### config.mk
export PLATFORM = ihp-sg13g2
export DESIGN_NAME = pos_step_ctrl
export DESIGN_NICKNAME = d
export VERILOG_FILES = /design/src/rtl/pos_step_ctrl.sv
export SDC_FILE = /design/constraint.sdc
export NUM_CORES = 1
export LEC_CHECK = 0
export BUFFER_PORTS_ARGS = -buffer_cell sg13g2_buf_2
export CAP_MARGIN = 20
export CORE_AREA = 22 22 85 88
export CTS_BUF_LIST = sg13g2_buf_8 sg13g2_buf_16
export DETAILED_ROUTE_END_ITERATION = 10
export DIE_AREA = 0 0 107 110
export HOLD_SLACK_MARGIN = 0.15
export SLEW_MARGIN = 20
export SYNTH_ARGS = -nofsm -noshare
export SYNTH_HDL_FRONTEND = slang
export SYNTH_SLANG_ARGS = --single-unit
export TNS_END_PERCENT = 50
### constraint.sdc
create_clock -name clk -period 1 [get_ports clk]
set_clock_uncertainty 0.15 [all_clocks]
set_input_delay 0.2 -clock clk [delete_from_list [all_inputs] [get_ports clk]]
set_output_delay 0.2 -clock clk [all_outputs]
set_load 0.03 [all_outputs]
### src/rtl/pos_step_ctrl.sv
// Frame-paced position stepper driving an external 8-bit up/down counter.
// Optional POS_STEP_ACCEL_EN: after 8 consecutive steps, step on every frame.
module pos_step_ctrl #(
    parameter logic [7:0] HOME        = 8'd76,
    parameter logic [7:0] LEFT_BOUND  = 8'd8,
    parameter logic [7:0] RIGHT_BOUND = 8'd144,
    parameter int         STEP_DIV    = 2
) (
    input  logic       clk,
    input  logic       rst,
    input  logic       frame,
    input  logic       btnL,
    input  logic       btnR,
    input  logic       respawn,
    input  logic [7:0] Qin,
    output logic       UD,
    output logic       CE,
    output logic       LD,
    output logic [7:0] Din,
    output logic       at_left,
    output logic       at_right,
    output logic       moving
);

    typedef enum logic [1:0] {INIT, IDLE, MOVE} state_t;

    localparam logic [3:0] DIV   = 4'(STEP_DIV);
    localparam logic [3:0] ENTRY = 4'(STEP_DIV > 1);

    state_t     state_q, state_d;
    logic       ud_q, ud_d;
    logic       ce_q, ce_d;
    logic       ld_q, ld_d;
    logic       mv_q;
    logic [3:0] fcnt_q, fcnt_d, fcnt_inc;
    logic       frame_v, one_btn, due, blocked;
`ifdef POS_STEP_ACCEL_EN
    logic [2:0] run_q, run_d;
    logic       fast_q, fast_d;
`endif

    assign at_left  = (Qin <= LEFT_BOUND);
    assign at_right = (Qin >= RIGHT_BOUND);
    assign UD       = ud_q;
    assign CE       = ce_q;
    assign LD       = ld_q;
    assign moving   = mv_q;
    assign Din      = HOME;

    // A load cycle swallows any frame pulse that coincides with it
    assign frame_v  = frame & ~ld_q;
    assign one_btn  = btnL ^ btnR;
    assign fcnt_inc = fcnt_q + 4'd1;
    assign blocked  = ud_q ? at_right : at_left;
`ifdef POS_STEP_ACCEL_EN
    assign due      = (fcnt_inc == DIV) || fast_q;
`else
    assign due      = (fcnt_inc == DIV);
`endif

    always_comb begin
        state_d = state_q;
        ud_d    = ud_q;
        ce_d    = 1'b0;
        ld_d    = 1'b0;
        fcnt_d  = fcnt_q;
`ifdef POS_STEP_ACCEL_EN
        run_d   = run_q;
        fast_d  = fast_q;
`endif
        if (respawn) begin
            state_d = IDLE;
            ld_d    = 1'b1;
            fcnt_d  = 4'd0;
`ifdef POS_STEP_ACCEL_EN
            run_d   = 3'd0;
            fast_d  = 1'b0;
`endif
        end else begin
            unique case (state_q)
                INIT: begin
                    ld_d    = 1'b1;
                    state_d = IDLE;
                    fcnt_d  = 4'd0;
                end
                IDLE: begin
                    if (frame_v && one_btn) begin
                        state_d = MOVE;
                        ud_d    = btnR;
                        // The entry frame counts as the first frame of the run
                        fcnt_d  = ENTRY;
`ifdef POS_STEP_ACCEL_EN
                        run_d   = 3'd0;
                        fast_d  = 1'b0;
`endif
                    end
                end
                MOVE: begin
                    if (frame_v) begin
                        if (!one_btn || (btnR != ud_q)) begin
                            state_d = IDLE;
                            fcnt_d  = 4'd0;
`ifdef POS_STEP_ACCEL_EN
                            run_d   = 3'd0;
                            fast_d  = 1'b0;
`endif
                        end else if (due) begin
                            fcnt_d = 4'd0;
                            ce_d   = !blocked;
`ifdef POS_STEP_ACCEL_EN
                            if (!blocked) begin
                                if (run_q == 3'd7) fast_d = 1'b1;
                                else               run_d  = run_q + 3'd1;
                            end
`endif
                        end else begin
                            fcnt_d = fcnt_inc;
                        end
                    end
                end
                default: state_d = IDLE;
            endcase
        end
    end

    always_ff @(posedge clk or posedge rst) begin
        if (rst) begin
            state_q <= INIT;
            ud_q    <= 1'b0;
            ce_q    <= 1'b0;
            ld_q    <= 1'b0;
            mv_q    <= 1'b0;
            fcnt_q  <= 4'd0;
`ifdef POS_STEP_ACCEL_EN
            run_q   <= 3'd0;
            fast_q  <= 1'b0;
`endif
        end else begin
            state_q <= state_d;
            ud_q    <= ud_d;
            ce_q    <= ce_d;
            ld_q    <= ld_d;
            mv_q    <= (state_d == MOVE);
            fcnt_q  <= fcnt_d;
`ifdef POS_STEP_ACCEL_EN
            run_q   <= run_d;
            fast_q  <= fast_d;
`endif
        end
    end

endmodule

### ihp-sg13g2_excerpts/config.mk
# Some lines of ihp-sg13g2/config.mk
# The design's config.mk overrides what is set with ?=.
export DONT_USE_CELLS += \
sg13g2_lgcp_1 \
sg13g2_sighold \
sg13g2_slgcp_1 \
sg13g2_dfrbp_2
export IO_PLACER_V ?= Metal2
export IO_PLACER_H ?= Metal3
export MIN_ROUTING_LAYER    ?= Metal2
export MAX_ROUTING_LAYER    ?= Metal5
### ihp-sg13g2_excerpts/tech.lef
# Some lines of ihp-sg13g2/lef/sg13g2_tech.lef
LAYER Metal1
  TYPE ROUTING ;
  DIRECTION HORIZONTAL ;
  PITCH 0.42 ;
  WIDTH 0.16 ;
END Metal1
LAYER Metal2
  TYPE ROUTING ;
  DIRECTION VERTICAL ;
  PITCH 0.48 ;
  WIDTH 0.20 ;
END Metal2
LAYER Metal3
  TYPE ROUTING ;
  DIRECTION HORIZONTAL ;
  PITCH 0.42 ;
  WIDTH 0.20 ;
END Metal3
LAYER Metal4
  TYPE ROUTING ;
  DIRECTION VERTICAL ;
  PITCH 0.48 ;
  WIDTH 0.20 ;
END Metal4
LAYER Metal5
  TYPE ROUTING ;
  DIRECTION HORIZONTAL ;
  PITCH 0.42 ;
  WIDTH 0.20 ;
END Metal5
# Some lines of ihp-sg13g2/lef/sg13g2_stdcell.lef
SITE CoreSite
  CLASS CORE ;
  SIZE 0.48 BY 3.78 ;
END CoreSite
### ihp-sg13g2_excerpts/setRC.tcl
# Some lines of ihp-sg13g2/setRC.tcl
# kohm/um and pF/um, for estimates until the routed wires are extracted.
set_layer_rc -layer Metal2 -resistance 2.53519E-03 -capacitance 1.69121E-04
set_layer_rc -layer Metal3 -resistance 1.54329E-03 -capacitance 1.82832E-04
set_layer_rc -layer Metal4 -resistance 6.31424E-04 -capacitance 1.66454E-04
set_layer_rc -layer Metal5 -resistance 6.84051E-04 -capacitance 8.57431E-05
set_wire_rc -signal -resistance 2.07259E-03 -capacitance 1.73072E-04
set_wire_rc -clock -resistance 2.48603E-03 -capacitance 1.44812E-04
### ihp-sg13g2_excerpts/cells.lib
/* An excerpt, not the whole library; the values are those that the flow read. Cells: for some kinds
   of gate, the type with the most total area after synthesis of the first run. Some cells of the
   worst setup path after synthesis of the first run are included. Some of that path's arcs have
   their delay table, with only the index points near the path's slews and loads. Of an arc's
   conditions, only those that set its delay on the path are kept. The other tables are samples, cut
   to their first index points. Other cells, attributes and tables are omitted. */
/* ihp-sg13g2/lib/sg13g2_stdcell_typ_1p20V_25C.lib */
library (sg13g2_stdcell_typ_1p20V_25C) {
  delay_model : table_lookup;
  capacitive_load_unit (1,pf);
  leakage_power_unit : "1pW";
  time_unit : "1ns";
  voltage_unit : "1V";
  nom_temperature : 25;
  nom_voltage : 1.2;
  operating_conditions (sg13g2_stdcell_typ_1p20V_25C) {
    process : 1;
    temperature : 25;
    voltage : 1.2;
  }
  power_lut_template (POWER_7x7ds1) {
    variable_1 : input_transition_time;
    variable_2 : total_output_net_capacitance;
  }
  lu_table_template (TIMING_DELAY_7x7ds1) {
    variable_1 : input_net_transition;
    variable_2 : total_output_net_capacitance;
  }
  power_lut_template (passive_POWER_7x1ds1) {
    variable_1 : input_transition_time;
  }
  cell (sg13g2_a221oi_1) {
    area : 14.5152;
    pin (Y) {
      direction : "output";
      function : "!((A1*A2)+(B1*B2)+C1)";
      timing () {
        related_pin : "A2";
        timing_sense : negative_unate;
        timing_type : combinational;
        when : "(A1 * B1 * !B2 * !C1)";
        cell_rise (TIMING_DELAY_7x7ds1) {
          index_1 ("0.0186, 0.0966");
          index_2 ("0.001, 0.0234");
          values ( \
            "0.118621, 0.318279", \
            "0.148888, 0.349803" \
          );
        }
      }
    }
    pin (A1) {
      direction : "input";
      capacitance : 0.00296655;
    }
    pin (A2) {
      direction : "input";
      capacitance : 0.00300247;
    }
    pin (B1) {
      direction : "input";
      capacitance : 0.00292453;
    }
    pin (B2) {
      direction : "input";
      capacitance : 0.00302059;
    }
    pin (C1) {
      direction : "input";
      capacitance : 0.0028559;
    }
  }
  cell (sg13g2_dfrbpq_1) {
    area : 48.9888;
    cell_leakage_power : 510.516;
    pin (Q) {
      direction : "output";
      function : "IQ";
      timing () {
        related_pin : "CLK";
        timing_sense : non_unate;
        timing_type : rising_edge;
        cell_rise (TIMING_DELAY_7x7ds1) {
          index_1 ("0.0186, 0.0966");
          index_2 ("0.0234, 0.039, 0.0648");
          values ( \
            "0.221556, 0.264872, 0.336742", \
            "0.259702, 0.303134, 0.374646" \
          );
        }
      }
    }
    pin (CLK) {
      direction : "input";
      capacitance : 0.00276968;
      internal_power () {
        rise_power (passive_POWER_7x1ds1) {
          index_1 ("0.0186, 0.0966, 0.174");
          values ( \
            "0.0110468, 0.0106605, 0.0106869" \
          );
        }
      }
    }
    pin (D) {
      direction : "input";
      capacitance : 0.00141962;
    }
    pin (RESET_B) {
      direction : "input";
      capacitance : 0.00508666;
    }
    ff (IQ,IQN) {
      clear : "RESET_B'";
      clocked_on : "CLK";
      next_state : "D";
    }
  }
  cell (sg13g2_mux2_2) {
    area : 19.9584;
    pin (X) {
      direction : "output";
      function : "(!S*A0)+(S*A1)";
      timing () {
        related_pin : "S";
        timing_sense : negative_unate;
        timing_type : combinational;
        when : "(A0 * !A1)";
        cell_fall (TIMING_DELAY_7x7ds1) {
          index_1 ("0.0966, 0.174, 0.3294, 0.6408");
          index_2 ("0.001, 0.0468");
          values ( \
            "0.193317, 0.272163", \
            "0.214624, 0.293276", \
            "0.245266, 0.323874", \
            "0.28999, 0.36845" \
          );
        }
      }
    }
    pin (A0) {
      direction : "input";
      capacitance : 0.00277208;
    }
    pin (A1) {
      direction : "input";
      capacitance : 0.00287527;
    }
    pin (S) {
      direction : "input";
      capacitance : 0.00504218;
    }
  }
  cell (sg13g2_nand2_2) {
    area : 10.8864;
    pin (Y) {
      direction : "output";
      function : "!(A*B)";
      timing () {
        related_pin : "B";
        timing_sense : negative_unate;
        timing_type : combinational;
        cell_fall (TIMING_DELAY_7x7ds1) {
          index_1 ("0.0186, 0.0966, 0.174");
          index_2 ("0.001, 0.0468");
          values ( \
            "0.0335398, 0.133185", \
            "0.0573555, 0.170153", \
            "0.0707263, 0.201703" \
          );
        }
      }
    }
    pin (A) {
      direction : "input";
      capacitance : 0.00559162;
    }
    pin (B) {
      direction : "input";
      capacitance : 0.00571313;
    }
  }
  cell (sg13g2_nand2b_1) {
    area : 9.072;
    cell_leakage_power : 128.618;
    pin (Y) {
      direction : "output";
      function : "!(!A_N*B)";
    }
    pin (A_N) {
      direction : "input";
      capacitance : 0.00224218;
    }
    pin (B) {
      direction : "input";
      capacitance : 0.00302537;
    }
  }
  cell (sg13g2_nand2b_2) {
    area : 14.5152;
    pin (Y) {
      direction : "output";
      function : "!(!A_N*B)";
      timing () {
        related_pin : "A_N";
        timing_sense : positive_unate;
        timing_type : combinational;
        cell_rise (TIMING_DELAY_7x7ds1) {
          index_1 ("0.0966, 0.174");
          index_2 ("0.001, 0.0468");
          values ( \
            "0.107314, 0.176272", \
            "0.133942, 0.204032" \
          );
        }
      }
    }
    pin (A_N) {
      direction : "input";
      capacitance : 0.00219968;
    }
    pin (B) {
      direction : "input";
      capacitance : 0.00561566;
    }
  }
  cell (sg13g2_o21ai_1) {
    area : 9.072;
    cell_leakage_power : 126.64;
    pin (Y) {
      direction : "output";
      function : "!((A1+A2)*B1)";
      internal_power () {
        related_pin : "B1";
        rise_power (POWER_7x7ds1) {
          index_1 ("0.0186, 0.0966");
          index_2 ("0.001, 0.0234");
          values ( \
            "0.00172614, 0.00224959", \
            "0.00156982, 0.00200902" \
          );
        }
      }
    }
    pin (A1) {
      direction : "input";
      capacitance : 0.00337155;
    }
    pin (A2) {
      direction : "input";
      capacitance : 0.0033406;
    }
    pin (B1) {
      direction : "input";
      capacitance : 0.00320963;
    }
  }
}
== The excerpt's cells in the synthesized netlist of the first run ==
{| class="wikitable"
|+ Instances and area
! cell !! number !! area (um2)
|-
| dfrbpq_1 || 9 || 440.9
|-
| o21ai_1 || 8 || 72.6
|-
| nand2b_1 || 7 || 63.5
|-
| mux2_2 || 1 || 20.0
|-
| a221oi_1 || 1 || 14.5
|-
| nand2b_2 || 1 || 14.5
|-
| nand2_2 || 1 || 10.9
|-
| other types (19) || 42 || 382.7
|-
| all cells || 70 || 1019.6
|}

== Slew, load and delay along the worst setup path after synthesis of the first run ==
OpenSTA, ideal clock, no wires.

* Path type: reg2reg
* Launch clock arrival: 0.0000 ns

{| class="wikitable"
|+ Arcs
! cell !! timing arc !! transitions !! slew at the input (ns) !! fanout !! output load (pF) !! arc delay (ns)
|-
| dfrbpq_1 || CLK->Q || rise->rise || 0.0000 || 2 || 0.0322 || 0.2370
|-
| nand2b_2 || A_N->Y || rise->rise || 0.1385 || 5 || 0.0176 || 0.1470
|-
| nand2_2 || B->Y || rise->fall || 0.0566 || 1 || 0.0030 || 0.0497
|-
| a221oi_1 || A2->Y || fall->rise || 0.0505 || 5 || 0.0168 || 0.2722
|-
| mux2_2 || S->X || rise->fall || 0.2760 || 1 || 0.0014 || 0.2355
|}

* Arrival time: 0.9413 ns
* Required time: 0.7269 ns
* Slack: -0.2144 ns

==> results of run 1 <==
through the flow:
stage	instances	instance area, um2	total power [mW]	utilization	setup TNS, ns
CTS	103	1380	1.01	0.343	-0.288
global placement	99	1280	0.682	0.318	-0.833
finish	105	1530	1.03	0.378	-0.254
global route	105	1530	1.07	0.378	-0.702
floorplan	76	1070	0.626	-	-0.643
detailed placement	99	1280	0.686	0.318	-0.980
synth_stat cells:
cell	count
o21ai_1	8
nor2b_1	4
nor3_1	1
nand2_1	3
dfrbpq_1	9
and2_1	3
a221oi_1	1
inv_1	3
nand3b_1	1
buf_1	8
or2_1	2
mux2_2	1
nor2_1	3
nand2_2	1
a21oi_1	1
and3_1	1
nand3_1	2
nor4_1	1
a22oi_1	3
nand2b_2	1
mux2_1	2
xor2_1	1
or3_1	1
nand2b_1	7
tiehi	1
tielo	1
logic make-up (layout without fill, tap and decap cells):
group	after synthesis	after routing	synth area share
buffers and inverters	11	40	0.0730
xor gates and xnor gates	1	1	0.0142
muxes	3	3	0.0552
other	2	8	0.0142
and+or+nand+nor	31	31	0.285
DFF	9	9	0.432
AOI/OAI and AO/OA	13	13	0.126
registers in the layout (all words and copies together) (netlist names):
name     flops
fcnt_q       4
CE           1
LD           1
UD           1
moving       1
state_q      1
final cells by class:
type / count / area share
multi-input combinational: 48 / 0.344
timing repair buffer: 33 / 0.266
clock inverter: 1 / 0.00357
clock buffer: 3 / 0.0464
inverter: 3 / 0.0107
sequential: 9 / 0.291
tie: 8 / 0.0380
where the power goes:
part,total (mW),switching (mW),internal [mW]
combinational,0.184,0.0890,0.0945
sequential,0.529,0.0157,0.513
clock,0.318,0.0949,0.223
critical path: stages (launching register included):
cell	delay, ns
dfrbpq_2	0.18
nand2b_2	0.10
nand2_2	0.06
a221oi_1	0.14
buf_2	0.13
mux2_2	0.18
worst paths after layout:
check                            end  slack, ns  cells after the start       start
min                               LD       0.17                      1  state_q[0]
max reg2reg                fcnt_q[0]      -0.06                      5          LD
max in group asynchronous  fcnt_q[0]       0.34                      3         rst
min in group asynchronous         LD       0.25                      2         rst
max                        fcnt_q[0]      -0.06                      5          LD
min reg2reg                       LD       0.17                      1  state_q[0]
timing repair:
| action | CTS | global route |
|---|---|---|
| setup buffers | 0 | 1 |
| cloned | 0 | 0 |
| gates resized for setup | 5 | 12 |
| hold buffers | 0 | 1 |
| endpoints found under the setup margin | 9 | 9 |
| endpoints found under the hold margin | 0 | 1 |
| pin swaps | 5 | 8 |
layer usage:
layer / up-vias / part of all wire
Metal5: - / 0
Metal4: 0 / 0.018
Metal3: 7 / 0.33
Metal2: 241 / 0.66
Metal1: 296 / -
==> reports/summary.txt, run 1 <==
Outcome: finished with violations
Failing checks: negative setup slack
GR Layer Usage Metal3: 0.0357
Metal2 Use GR: 0.0866
Commonest cells after routing, fill and taps aside: 18 x buf_2, 9 x buf_1, 8 x o21ai_1
Worst Hold Margin: 0.170 ns
Routed wl Metal3: 835 um
Actual slew at the worst max-slew pin: 0.157 ns
Final setup fails: 8
Commonest non-fill, non-tap cell in the layout: buf_2
Layout cell share with drive strength beyond 1: 0.362
CP Launch Type: flop
Mapped Avg Cell Area: 14.6 um2
Place WS: -0.153 ns
Required time of the critical path: 0.85 ns
Fill count: 262
Clk sinks: 9
Post-Syn Area: 1020 um2
First-pass GRT wire length: 3.53 mm
Pin count of the biggest net entering global routing: 7
WL Metal4: 46 um
Post-layout minimum cycle time: 1.06 ns
TritonCTS Buffers: 3
Clk pin slew, worst setup/hold paths: 0.02 ns
Crit path capture type: flop
Hpwl dp: 2.00 mm
Top post-synthesis cells by area: dfrbpq_1 43%, o21ai_1 7.1%, nand2b_1 6.2%
Port Buffers: 19
Layout area overhead: 49.6%
VDD IR max: 2880 uV
Pre-antenna DRT Iters: 4
Synth warn: 1
Final setup margin: -0.0576 ns
Slew headroom: 0.937
Clk root buf: buf_8
Netlist cell types: 26
Clock latency at the later pin of the worst-skew pair: 0.12 ns
Tapcells: 0
GRT busiest layer: Metal2
Fmax: 946 MHz
WL final: 2.56 mm
Final ANT Viol Nets: 0
Gpl congestion: 0.485
PD cells: 675 nW/um2
Nets@finish: 120
Seq. cell area: 445 um2
Io pins: 28
1st-iter DRT viols: 65
Tcrit/Tclk final: 1.06
Clock buffer depth: 2
Die height: 110 um
CORE AREA: 4040 um2
Gr ovfl total: 0
Arr. time, crit path: 0.91 ns
Tightest Hold Check Type: flop to flop
Mapped Cells: 70
Sequential area share after synthesis: 0.432
Final hold violations: 0
Area occupied by multi-input gates: 524 um2
CTS tree: built
Antenna diode count: 0
Residual DRC count: 0
RSZ-0062 raised after global routing: yes
Max cap viols: 0
FP Rows: 17
Cell taking the most area after synthesis: dfrbpq_1
Initial antenna violation count: 0
GRT Resource Usage Total: 0.0291
Leakage: 169 nW
Post-synth top area share: 0.432
H-tree depth: 1
WL Metal2: 1.68 mm
GR Util Metal4: 0
Crit path max fanout: 5
Starting Density: 0.252
Vias: 544
Vias in the first global route: 525
Critical path class: flop to flop
Slew Limit Fails: 0
DR vias/cell: 5.18
#FFs+latches synth: 9
Die ar.: 11800 um2
Die X: 107 um
Max-fanout violation count: 0
Routed WL per cell: 24.4 um
(Power assumes the default switching activity.)
==> inputs of run 2 (changes only) <==
--- a/config.mk
+++ b/config.mk
@@ -5,7 +5,7 @@
 export SDC_FILE = /design/constraint.sdc
 export NUM_CORES = 1
 export LEC_CHECK = 0
-export BUFFER_PORTS_ARGS = -buffer_cell sg13g2_buf_2
+export BUFFER_PORTS_ARGS = -buffer_cell sg13g2_buf_4
 export CAP_MARGIN = 20
 export CORE_AREA = 22 22 85 88
 export CTS_BUF_LIST = sg13g2_buf_8 sg13g2_buf_16
==> run 2 against run 1 <==
Net effect: the run still ends with negative setup slack unresolved; worst setup slack improved by 0.0088 ns; total power up 0.52%; critical path depth did not move; non-clock buffer count grew 1; wire length is 7.7% lower; sequential power is essentially flat; sequential share of layout area is 0.26 points higher.
==> reports/summary.txt, run 2 (same netlist as run 1, synthesis figures left out) <==
Max incr delay on CP: 0.18 ns
Layout area overhead: 48.9%
DP Cell Count: 100
Pre-antenna DRT Iters: 2
Gpl congestion: 0.485
CORE AREA: 4040 um2
H-tree depth: 1
Commonest non-fill, non-tap cell in the layout: buf_4
Tapcells: 0
WL final: 2.37 mm
Final setup margin: -0.0488 ns
Crit path capture type: flop
Initial antenna violation count: 0
Vias: 523
Gr ovfl total: 0
Routed WL per cell: 22.3 um
Final setup TNS: -0.177 ns
Io pins: 28
DR vias/cell: 4.93
Critical Path, Cell by Cell: nand2b_2 > nand2_2 > a221oi_1 > buf_2 > mux2_2
Die ar.: 11800 um2
Critical path's top delay family: flip-flops
Hold path startpoint: moving
Post-layout minimum cycle time: 1.05 ns
CP bufs+invs: 1
Crit path max fanout: 5
R2R Setup Slk: -0.05 ns
Die X: 107 um
Worst Hold Margin: 0.178 ns
Fmax: 953 MHz
Leakage: 168 nW
PD cells: 682 nW/um2
Port Buffers: 19
Clk sinks: 9
Overall power: 1.04 mW
Tightest Hold Check Type: flop to flop
Max-fanout violation count: 0
TritonCTS Buffers: 3
Max reg flops: 4
CP Launch Type: flop
Pin count of the biggest net entering global routing: 7
Clk root buf: buf_8
Final hold violations: 0
Post-Place Cell Area: 1380 um2
Antenna diode count: 0
Final cell count without fillers: 106
Clock buffer depth: 2
First-pass GRT wire length: 3.69 mm
Vias in the first global route: 589
Commonest cells after routing, fill and taps aside: 18 x buf_4, 12 x buf_1, 8 x o21ai_1
Final ANT Viol Nets: 0
Required time of the critical path: 0.85 ns
Slew headroom: 0.946
Critical path class: flop to flop
Residual DRC count: 0
Worst path slowest cell: dfrbpq_2
Layout cell share with drive strength beyond 1: 0.340
Hpwl dp: 2.03 mm
Worst Setup SP: LD
Final setup fails: 6
Slew Limit Fails: 0
Actual slew at the worst max-slew pin: 0.136 ns
CTS tree: built
Reg-to-reg startpoint: LD
Arr. time, crit path: 0.90 ns
Outcome: finished with violations
Failing checks: negative setup slack
RSZ-0062 raised after global routing: yes
Clk pin slew, worst setup/hold paths: 0.03 ns
Post-layout instance area: 1520 um2
Nets@finish: 121
1st-iter DRT viols: 35
FP Rows: 17
GRT Resource Usage Total: 0.0297
VDD IR max: 2540 uV
Starting Density: 0.252
Max cap viols: 0
Die height: 110 um
Largest reg by FF count: fcnt_q
Tcrit/Tclk final: 1.05
Clock latency at the later pin of the worst-skew pair: 0.12 ns
run 2: changes by cell type in the layout (fill, tap and decap cells not counted), moves of 2 or more:
cell and delta:
buf_1 +3, buf_2 -16, buf_16 -2, buf_4 +18
buf_8 -2
run 2: path summary, 6_finish.rpt:
path                              to  cells past startpoint
max                        fcnt_q[0]                      5
min                               LD                      1
max reg2reg                fcnt_q[0]                      5
min reg2reg                       LD                      1
max in group asynchronous         CE                      3
min in group asynchronous         UD                      3
run 2: power by group:
| group | total, mW | switching (mW) | internal [mW] |
|---|---|---|---|
| sequential | 0.528 | 0.0145 | 0.513 |
| combinational | 0.189 | 0.0909 | 0.0976 |
| clock | 0.320 | 0.0963 | 0.223 |
| total | 1.04 | 0.202 | 0.834 |
run 2: per-stage QoR:
step	utilization	worst slack [ns]
floorplan	-	-0.148
global placement	0.342	-0.139
detailed placement	0.342	-0.187
CTS	0.371	-0.0464
global route	0.376	-0.121
finish	0.376	-0.0488
run 2: routing by layer:
layer   track usage  wire length, um
Metal5            0                0
Metal2       0.0833             1570
Metal3       0.0401              778
Metal4            0               17
run 2: what timing repair did:
action | CTS | global route
endpoints found under the setup margin | 8 | 9
hold buffers | 1 | 0
setup buffers | 1 | 0
gates resized for setup | 4 | 5
hold endpoints to repair | 1 | 0
pin swaps | 5 | 1
run 2: cell type report:
type	instances	area (um2)
flip-flops and latches	9	446
fillers	263	2520
clock inverters	1	5.44
repair buffers	34	406
multi-input cells	48	515
tie cells	8	58.1
inverters	3	16.3
clock buffers	3	70.8
==> inputs of run 3 (changes only) <==
==> constraint.sdc (replaced) <==
create_clock -name clk -period 1 [get_ports clk]
set_clock_uncertainty 0.15 [all_clocks]
set_input_delay 0.25 -clock clk [delete_from_list [all_inputs] [get_ports clk]]
set_output_delay 0.25 -clock clk [all_outputs]
set_load 0.03 [all_outputs]
==> run 3 against run 2 <==
Net effect: via count increased by 1.9%; total power down 0.63%; largest cell class unchanged; wire length is 0.93% lower; worst setup slack worse by 0.072 ns; combinational power fell by 2%; sequential share of layout area down 0.72 points; die area unchanged; the run still ends with negative setup slack unresolved; largest power group unchanged; critical endpoint unchanged; global-route usage about the same.
==> reports/summary.txt, run 3 (same netlist as run 1, synthesis figures left out) <==
Hpwl dp: 2.02 mm
Actual slew at the worst max-slew pin: 0.225 ns
Clk sinks: 9
Final setup margin: -0.120 ns
Slew Limit Fails: 0
Max incr delay on CP: 0.24 ns
Critical path class: flop to flop
Critical Path, Cell by Cell: nand2b_2 > nand2_2 > a221oi_1 > buf_1 > mux2_2
Commonest cells after routing, fill and taps aside: 16 x buf_4, 15 x buf_1, 8 x dfrbpq_1, 8 x o21ai_1, 7 x nand2b_1
Pre-antenna DRT Iters: 3
Layout cell share with drive strength beyond 1: 0.291
Slew headroom: 0.910
Commonest non-fill, non-tap cell in the layout: buf_4
Clk root buf: buf_8
Tapcells: 0
Crit path max fanout: 3
Port Buffers: 19
Tcrit/Tclk final: 1.12
Die height: 110 um
Failing checks: negative setup slack
CTS tree: built
Residual DRC count: 0
Vias in the first global route: 565
RSZ-0062 raised after global routing: yes
Outcome: finished with violations
Nets@finish: 125
Max reg flops: 4
Fill count: 273
Final hold violations: 0
Tightest Hold Check Type: primary input to async pin
DR vias/cell: 4.85
Required time of the critical path: 0.85 ns
FP Rows: 17
GRT Resource Usage Total: 0.0299
Io pins: 28
Fmax: 893 MHz
Pin count of the biggest net entering global routing: 9
H-tree depth: 1
Initial antenna violation count: 0
Gr ovfl total: 0
Layout area overhead: 51.4%
Max cap viols: 0
CP Launch Type: flop
Max-fanout violation count: 0
Die ar.: 11800 um2
Worst path slowest cell: a221oi_1
Gpl congestion: 0.509
Arr. time, crit path: 0.97 ns
PD cells: 667 nW/um2
Crit path capture type: flop
Final ANT Viol Nets: 0
Clock latency at the later pin of the worst-skew pair: 0.12 ns
Die X: 107 um
Largest reg by FF count: fcnt_q
Clk pin slew, worst setup/hold paths: 0.03 ns
Overall power: 1.03 mW
Leakage: 165 nW
Starting Density: 0.252
WL final: 2.35 mm
CORE AREA: 4040 um2
VDD IR max: 5490 uV
Vias: 533
1st-iter DRT viols: 21
Worst Hold Margin: 0.180 ns
Cts hold-fix bufs: 0
First-pass GRT wire length: 3.70 mm
Routed WL per cell: 21.3 um
Antenna diode count: 0
Clock buffer depth: 2
Final setup fails: 10
TritonCTS Buffers: 3
Post-layout minimum cycle time: 1.12 ns
[run 3: changes by cell type in the layout (fill, tap and decap cells not counted), sizes merged]
cell	previous run	this run
buf	36	41
dlygate4sd3	1	0
[run 3: final timing paths]
kind | startpoint | endpoint | slack [ns] | cells after the start
max | LD | fcnt_q[0] | -0.12 | 5
min | rst | CE | 0.18 | 2
max reg2reg | LD | fcnt_q[0] | -0.12 | 5
min reg2reg | UD | UD | 0.20 | 1
max in group asynchronous | rst | fcnt_q[2] | 0.32 | 3
min in group clk | btnR | UD | 0.18 | 2
[run 3: repair_timing]
| item | in CTS | in global routing |
|---|---|---|
| resized for setup | 3 | 3 |
| setup endpoints to repair | 9 | 10 |
| cloned | 0 | 0 |
| pin swaps | 3 | 4 |
| setup buffers | 0 | 3 |
| hold endpoints to repair | 0 | 0 |
[run 3: layer usage]
| metal | up-vias | global-route usage | routed length, um |
|---|---|---|---|
| Metal1 | 309 | - | - |
| Metal2 | 224 | 0.0801 | 1470 |
| Metal3 | 0 | 0.0436 | 875 |
| Metal4 | 0 | 0 | 0 |
| Metal5 | - | 0 | 0 |
[run 3: final cells by class]
class	instances	area (um2)	area share
Multi-Input combinational cell	48	503	0.326
Clock buffer	3	70.8	0.0458
Clock inverter	1	5.44	0.00353
Timing Repair Buffer	38	448	0.290
Tie cell	8	58.1	0.0376
Sequential cell	9	443	0.287
Inverter	3	16.3	0.0106
[run 3: per-stage QoR]
stage / cell area (um2) / std cells / TNS [ns] / setup WS (ns) / util
after floorplan: 1070 / 76 / -0.581 / -0.148 / -
after global placement: 1410 / 103 / -1.35 / -0.189 / 0.348
after detailed placement: 1410 / 103 / -1.56 / -0.212 / 0.348
after CTS: 1510 / 107 / -0.564 / -0.0982 / 0.374
after global routing: 1540 / 110 / -1.34 / -0.175 / 0.382
final: 1540 / 110 / -0.736 / -0.120 / 0.382
[run 3: critical path: cells and delay by family, from the launching register on]
| family | cells | cell delay [ns] |
|---|---|---|
| AOI/OAI and AO/OA | 1 | 0.24 |
| buffers and inverters | 1 | 0.13 |
| DFF | 1 | 0.18 |
| muxes | 1 | 0.17 |
| and+or+nand+nor | 2 | 0.14 |
[run 3: where the power goes]
group / internal, mW / switching, mW
Sequential: 0.510 / 0.0150
Clock: 0.223 / 0.0957
Combinational: 0.0981 / 0.0868
Total: 0.832 / 0.198
